**src/rtl/rr_lock_arbiter.sv**
```systemverilog
`default_nettype none
// +----------------------------------------------------------------------------+
// | Module      : rr_lock_arbiter                                              |
// | Description : N-requester round-robin arbiter with grant lock; optional    |
// |               hold-limit preemption when RR_ARB_HOLD_LIMIT_EN is defined.  |
// | Revision    : 1.0 - initial release                                        |
// +----------------------------------------------------------------------------+
module rr_lock_arbiter #(
  parameter int N        = 4,
  parameter int ID_W     = 2,
  parameter int MAX_HOLD = 8,
  parameter int HOLD_W   = 4
) (
  input  logic            clk,
  input  logic            rst,
  input  logic [N-1:0]    req,
  output logic [N-1:0]    grant,
  output logic            grant_valid,
  output logic [ID_W-1:0] grant_id
);

  typedef enum logic [0:0] {
    IDLE  = 1'b0,
    GRANT = 1'b1
  } state_t;

  localparam logic [N-1:0] c_one = N'(1);

  state_t          r_state;
  logic [N-1:0]    r_grant;
  logic            r_grant_valid;
  logic [ID_W-1:0] r_grant_id;
  logic [ID_W-1:0] r_ptr;

  logic [N-1:0]    w_owner_mask;
  logic            w_owner_req;
  logic [ID_W-1:0] w_owner_next;
  logic [ID_W-1:0] w_scan_ptr;
  logic [N-1:0]    w_scan_req;
  logic            w_any;
  logic [ID_W-1:0] w_win_id;
  logic [N-1:0]    w_win_onehot;
  logic            w_preempt;

  if ((N < 2) || (N > 16)) begin : g_bad_n
    $error("rr_lock_arbiter: N must be within 2..16");
  end
  if ($clog2(N) != ID_W) begin : g_bad_id_w
    $error("rr_lock_arbiter: ID_W must equal clog2(N)");
  end
  if ((MAX_HOLD < 0) || ((1 << HOLD_W) < MAX_HOLD)) begin : g_bad_hold
    $error("rr_lock_arbiter: HOLD_W too narrow for MAX_HOLD");
  end

  function automatic logic [ID_W-1:0] wrap_add(input logic [ID_W-1:0] base, input int off);
    return ID_W'((int'(base) + off) % N);
  endfunction

  // Owner bit is masked out of the scan while in GRANT: on release it is zero
  // anyway, and on preemption the owner must not win again.
  assign w_owner_mask = c_one << r_grant_id;
  assign w_owner_req  = |(req & w_owner_mask);
  assign w_owner_next = wrap_add(r_grant_id, 1);
  assign w_scan_ptr   = (r_state == GRANT) ? w_owner_next : r_ptr;
  assign w_scan_req   = (r_state == GRANT) ? (req & ~w_owner_mask) : req;

  always_comb begin
    w_any    = 1'b0;
    w_win_id = '0;
    for (int k = N - 1; k >= 0; k--) begin
      if (w_scan_req[wrap_add(w_scan_ptr, k)]) begin
        w_any    = 1'b1;
        w_win_id = wrap_add(w_scan_ptr, k);
      end
    end
  end

  assign w_win_onehot = c_one << w_win_id;

`ifdef RR_ARB_HOLD_LIMIT_EN
  localparam logic [HOLD_W-1:0] c_hold_last = HOLD_W'((MAX_HOLD == 0) ? 0 : MAX_HOLD - 1);
  localparam logic [HOLD_W-1:0] c_cnt_max   = '1;

  logic [HOLD_W-1:0] r_cnt;

  // In GRANT, w_any means some requester other than the owner is waiting.
  assign w_preempt = (MAX_HOLD != 0) && (r_state == GRANT) && w_owner_req &&
                     (r_cnt == c_hold_last) && w_any;

  always_ff @(posedge clk) begin
    if (rst) begin
      r_cnt <= '0;
    end else if ((r_state == IDLE) || !w_owner_req || w_preempt) begin
      r_cnt <= '0;
    end else if (r_cnt != c_cnt_max) begin
      r_cnt <= r_cnt + 1'b1;
    end
  end
`else
  assign w_preempt = 1'b0;
`endif

  always_ff @(posedge clk) begin
    if (rst) begin
      r_state       <= IDLE;
      r_grant       <= '0;
      r_grant_valid <= 1'b0;
      r_grant_id    <= '0;
      r_ptr         <= '0;
    end else begin
      case (r_state)
        IDLE: begin
          if (w_any) begin
            r_grant       <= w_win_onehot;
            r_grant_id    <= w_win_id;
            r_grant_valid <= 1'b1;
            r_state       <= GRANT;
          end
        end
        GRANT: begin
          if (!w_owner_req || w_preempt) begin
            r_ptr <= w_owner_next;
            if (w_any) begin
              r_grant    <= w_win_onehot;
              r_grant_id <= w_win_id;
            end else begin
              r_grant       <= '0;
              r_grant_valid <= 1'b0;
              r_state       <= IDLE;
            end
          end
        end
        default: begin
          r_state <= IDLE;
        end
      endcase
    end
  end

  assign grant       = r_grant;
  assign grant_valid = r_grant_valid;
  assign grant_id    = r_grant_id;

endmodule
`default_nettype wire

```
**config.mk**
```make
export PLATFORM = asap7
export DESIGN_NAME = rr_lock_arbiter
export DESIGN_NICKNAME = d
export VERILOG_FILES = /design/src/rtl/rr_lock_arbiter.sv
export SDC_FILE = /design/constraint.sdc
export NUM_CORES = 1
export LEC_CHECK = 0
export BUFFER_PORTS_ARGS = -buffer_cell BUFx2_ASAP7_75t_R
export CORE_MARGIN = 1
export CORE_UTILIZATION = 30
export CORNER = TC
export DETAILED_ROUTE_END_ITERATION = 10
export SLEW_MARGIN = 20
export SYNTH_ARGS = -nofsm -noshare
export SYNTH_HDL_FRONTEND = slang
export SYNTH_SLANG_ARGS = --single-unit
```
**constraint.sdc**
```tcl
# times in ps, capacitances in fF
create_clock -name clk -period 335 [get_ports clk]
set_input_delay 16.75 -clock clk [delete_from_list [all_inputs] [get_ports clk]]
set_output_delay 16.75 -clock clk [all_outputs]
set_load 2 [all_outputs]
```
==> flow_summary.toml, run 1 <==
[worst_setup_path]
cp.depth = 6
worstSetupPathType = "reg -> reg"
endpoint = "grant[2]"
cp-startpoint = "r_state"
worstPathCellList = "AND2x4 > OA21x2 > OR4x1 > OR3x2 > OA211x2 > AO32x1"
cpPeakStageDelay_ps = 76
rr_startpoint = "r_state"
start_kind = "flip-flop"
r2r_cells = 6
crit_slowest_cell = "DFFHQNx1"
worstPathRequired_ps = 371
arrival_ps = 334
path_delay_family = "simple AND/OR/NAND/NOR gates"
path_max_fanout = 7
end_kind = "flip-flop"
crit_buf_inv = 0
timing.rr.end = "grant[2]"
regToRegSetupSlack_ps = 37

[yosys]
synth_comb_area_leader = "compound AO/OA/AOI/OAI gates"
yosys.area_share.adder = 0
seq_area_frac_synth = 0.246
synth_top_cells_by_area = "DFFHQNx1 25%, NOR2x1 7.4%, OA21x2 6.9%, AND2x2 6.7%, AO32x1 5.9%"
synth.avg_cell_area_um2 = 0.118
postSynthCellCount = 100
synth_top_area_share = 0.246
yosysWarnings = 1
synth_async_sr_flop_share = 0
netlist_area_um2 = 11.8
synth_common_cells = "13 x INVx1, 10 x DFFHQNx1, 10 x NOR2x1"
yosys_most_used_dff = "DFFHQNx1"
yosys.area_share.simple = 0.251
yosys.area_share.xor_xnor = 0.0135
synth_cell_types = 30
syn-num-nets = 106
ys_seq_elements = 10
yosysTopAreaCell = "DFFHQNx1"
synth_most_common_cell = "INVx1"
synth_compound_area_frac = 0.405

[timing]
tns_ps = 0
worst_slew_pin_slew_ps = 62.8
fin_crit_sh = 0.889
fin_skew_ps = 2.69
fin_crit_ps = 298
setup_violations = 0
hold_viol = 0
max_freq_mhz = 3360
finalMaxSlewViolations = 0
rsz0062_at_grt = "no"
relSlewSlack = 0.804

[routing]
drcViolationCount = 0
ant_nets = 0
totalWireLength_um = 234
drt_first_pass_iters = 3
drt_iter0_drc = 27
vias = 995
wl_per_cell_um = 1.46
viasPerCell = 6.22

[grt]
grt_start_max_net_pins = 9
grt_overflow = 0
grt_usage = 0.0422
grt_pass1_vias = 929
grt_pass1_wl_um = 381

[final_layout]
fin_nets = 123
syn_to_final_growth_pct = 20.1
multi_input_area_um2 = 7.93
insertedDiodeCount = 0
drive_above_1_share = 0.431
fin_cells = 160
final.fill_count = 187
seqCellArea_um2 = 2.92

[clock_network]
cts_tree = "built"
cts_root_buf = "BUFx2"
cts_max_level = 1
cts.sinks = 10
numCtsBuffers = 3
clockBufferDepth = 2
insertion_delay_ps = 39
path_clk_slew_ps = 21

[power_and_ir_drop]
pwr_density_cell_mw_per_mm2 = 19000
power.leakage_uw = 0.0105
peakVddDrop_mv = 3.58

[place]
hpwl_um = 192
dp_cells = 155
place_congestion = 0.471
io_buffers = 12

[run_status]
outcome = "finished, final reports clean"

[flow_run]
drv_cap = 0

[floorplanning]
start_util = 0.321
ios = 13
fp-row-count = 22
core_um2 = 36.9
die_x_um = 8.28
dieArea_um2 = 68.6
die_y_um = 8.28

[worst_hold_path]
min_from = "rst"
holdPathStages = 3
holdCritPathClass = "in -> reg"
==> where the power goes <==
part           switching (uW)  internal [uW]  total (uW)
registers                14.5           57.7        72.3
clock network            12.4           14.6        27.0
logic                    91.8           79.1         171
total                     119            151         270
==> worst min-delay path by stage <==
stage	endpoint	slack, ps
after floorplan	grant_id[1]	12
after CTS	grant_id[1]	8
final	grant_id[1]	8
after global routing	grant_id[1]	9
after detailed placement	grant_id[1]	39
after global placement	grant_id[1]	39
==> registers in the layout (all words and copies together), names as in the netlist <==
name / count
grant: 4
grant_id: 2
grant_valid: 1
r_ptr: 2
r_state: 1
==> metal layers <==
layer	wire, um	track usage
M2	90	0.0899
M3	110	0.0862
M4	22	0.0146
M5	10	0.0141
M6	0	0
M7	0	0
==> timing repair <==
item | in CTS | in global routing
hold endpoints to repair | 1 | 0
hold buffers | 1 | 0
resized for setup | 0 | 0
setup buffers | 0 | 0
==> worst reg2reg max path, stage by stage (launching register included) <==
cell and delay [ps]:
DFFHQNx1 76, AND2x4 34, OA21x2 27, OR4x1 41
OR3x2 45, OA211x2 38, AO32x1 33
==> final cells by class <==
class / count / share of cell area
Multi-Input combinational cell: 73 / 0.558
Inverter: 14 / 0.0441
Sequential cell: 10 / 0.205
Clock buffer: 4 / 0.0236
Timing Repair Buffer: 15 / 0.0790
Tap cell: 44 / 0.0903
==> cells by family after synthesis <==
logic type / Yosys count
buffers and inverters: 17
flip-flops: 10
AND/OR/NAND/NOR: 32
AO/OA/AOI/OAI: 40
XOR/XNOR: 1
==> cells in the final DEF (no fill, tap or decap), types with 2 or more instances in the layout <==
cell	instances
INVx1	13
AOI21x1	2
AO33x2	2
AOI211x1	2
OR2x2	2
AND2x2	9
DFFHQNx1	10
AOI22x1	3
OAI21x1	4
NAND2x1	3
AO22x1	3
OA211x2	2
OR3x1	2
AO21x1	5
AO32x1	6
OA21x2	8
BUFx2	16
NOR2x1	10
BUFx3	2
==> metrics by stage <==
step                      power (uW)  worst slack, ps  hold slack (ps)  cell area, um^2  utilization
after CTS                        271             36.9             8.07             14.2        0.385
after detailed placement         243             40.1             39.1             13.8        0.374
after global routing             280             30.2             8.60             14.2        0.385
after global placement           244             40.6             39.3             13.8        0.374
final                            270             37.3             8.40             14.2        0.385
after floorplan                  222             60.4             12.4             11.8            -
Note: power is estimated with default switching activity, not from simulation.
==> inputs of run 2 (changes only) <==
- PLACE_DENSITY: default -> 0.61
==> run 2 against run 1 <==
Net effect:
- clock skew fell by 0.059 ps
- clock-buffer cell count fell by 1
- sequential power rose by 0.6%
- utilization fell by 0.55 points
==> flow_summary.toml, run 2 (synthesized netlist as in run 1, its figures left out) <==
[run_status]
outcome = "finished, final reports clean"

[power_and_ir_drop]
total_power_uw = 263
power.leakage_uw = 0.0103
pwr_density_cell_mw_per_mm2 = 18700
peakVddDrop_mv = 3.34

[timing]
hold_viol = 0
fin_crit_ps = 299
setup_violations = 0
setup_ws_ps = 35.5
rsz0062_at_grt = "no"
worst_slew_pin_slew_ps = 64.3
max_freq_mhz = 3340
hold_ws_ps = 11.7
finalMaxSlewViolations = 0
relSlewSlack = 0.799
tns_ps = 0
fin_crit_sh = 0.894
fin_skew_ps = 2.63

[routing]
top_layer = "M5"
drt_first_pass_iters = 2
viasPerCell = 6.25
wl_per_cell_um = 1.54
drcViolationCount = 0
wl_m3_um = 119
totalWireLength_um = 243
ant_nets = 0
wl_m4_um = 23
wl_m2_um = 87
drt_iter0_drc = 32
vias = 987

[floorplanning]
fp-row-count = 22
ios = 13
die_y_um = 8.28
start_util = 0.321
core_um2 = 36.9
die_x_um = 8.28
dieArea_um2 = 68.6

[grt]
grt_start_max_net_pins = 14
grt_pass1_wl_um = 394
grt_usage = 0.0464
grt_overflow = 0
grt_pass1_vias = 906

[clock_network]
insertion_delay_ps = 39
numCtsBuffers = 3
cts_max_level = 1
cts_tree = "built"
cts.sinks = 10
clockBufferDepth = 2
path_clk_slew_ps = 19
cts_root_buf = "BUFx2"

[final_layout]
syn_to_final_growth_pct = 18.3
final.fill_count = 198
final_cell_mix = "16 x BUFx2, 13 x INVx1, 10 x NOR2x1, 10 x DFFHQNx1, 9 x AND2x2"
insertedDiodeCount = 0
multi_input_area_um2 = 7.93
fin_nets = 122
design_area_um2 = 14.0
seqCellArea_um2 = 2.92
largest_register_ff_count = 4
drive_above_1_share = 0.421
layout.cells.most_common = "BUFx2"

[worst_setup_path]
worstPathRequired_ps = 369
path_max_fanout = 13
end_kind = "flip-flop"
cpPeakStageDelay_ps = 77
worstSetupPathType = "reg -> reg"
arrival_ps = 334
crit_slowest_cell = "DFFHQNx1"
worstPathCellList = "BUFx3 > NOR2x1 > AO32x1 > OR3x1 > AO22x1 > AO33x2"
start_kind = "flip-flop"

[flow_run]
drv_cap = 0

[place]
pre_cts_ws_ps = 42.9
hpwl_um = 202
io_buffers = 12
place_area_um2 = 13.7
place_congestion = 0.469

[worst_hold_path]
holdCritPathClass = "in -> reg"
[run 2: path summary, 6_finish.rpt]
| kind | start | cells past startpoint | slack, ps | to |
|---|---|---|---|---|
| setup / recovery | r_state | 6 | 36 | grant[0] |
| hold reg to reg | grant[2] | 2 | 71 | grant[2] |
| hold / removal | rst | 3 | 12 | grant_id[1] |
| setup reg to reg | r_state | 6 | 36 | grant[0] |
[run 2: per-stage QoR]
stage	std cells	utilization
2_1_floorplan	100	-
3_3_place_gp	154	0.372
3_5_place_dp	154	0.372
4_1_cts	158	0.380
5_1_grt	158	0.380
6_report	158	0.380
[run 2: what timing repair did]
item,CTS,global route
gates resized for setup,0,0
endpoints found under the hold margin,1,0
hold buffers,1,0
setup buffers,0,0
[run 2: worst max-delay path: cells and delay by family, from the launching register on]
kind	cells	cell delay, ps
buf+inv	1	41
flops	1	77
compound gates	3	118
simple gates	2	55
[run 2: area by class of cell]
| type | instances | share of cell area |
|---|---|---|
| sequential | 10 | 0.208 |
| tap | 44 | 0.0916 |
| clock buffer | 3 | 0.0156 |
| multi-input combinational | 73 | 0.566 |
| inverter | 14 | 0.0447 |
| timing repair buffer | 14 | 0.0739 |
[run 2: per-layer routing]
metal  vias up  GRT usage
M7           -          0
M6           0          0
M5           0     0.0211
M4          13     0.0158
M3          69     0.0913
M2         513     0.0980
M1         392          -
[run 2: report_power, final]
part / internal (uW) / switching, uW / total [uW] / leakage (uW)
Clock: 9.21 / 11.3 / 20.5 / 0.000205
Sequential: 57.9 / 14.8 / 72.7 / 0.00225
Combinational: 78.2 / 91.4 / 170 / 0.00781
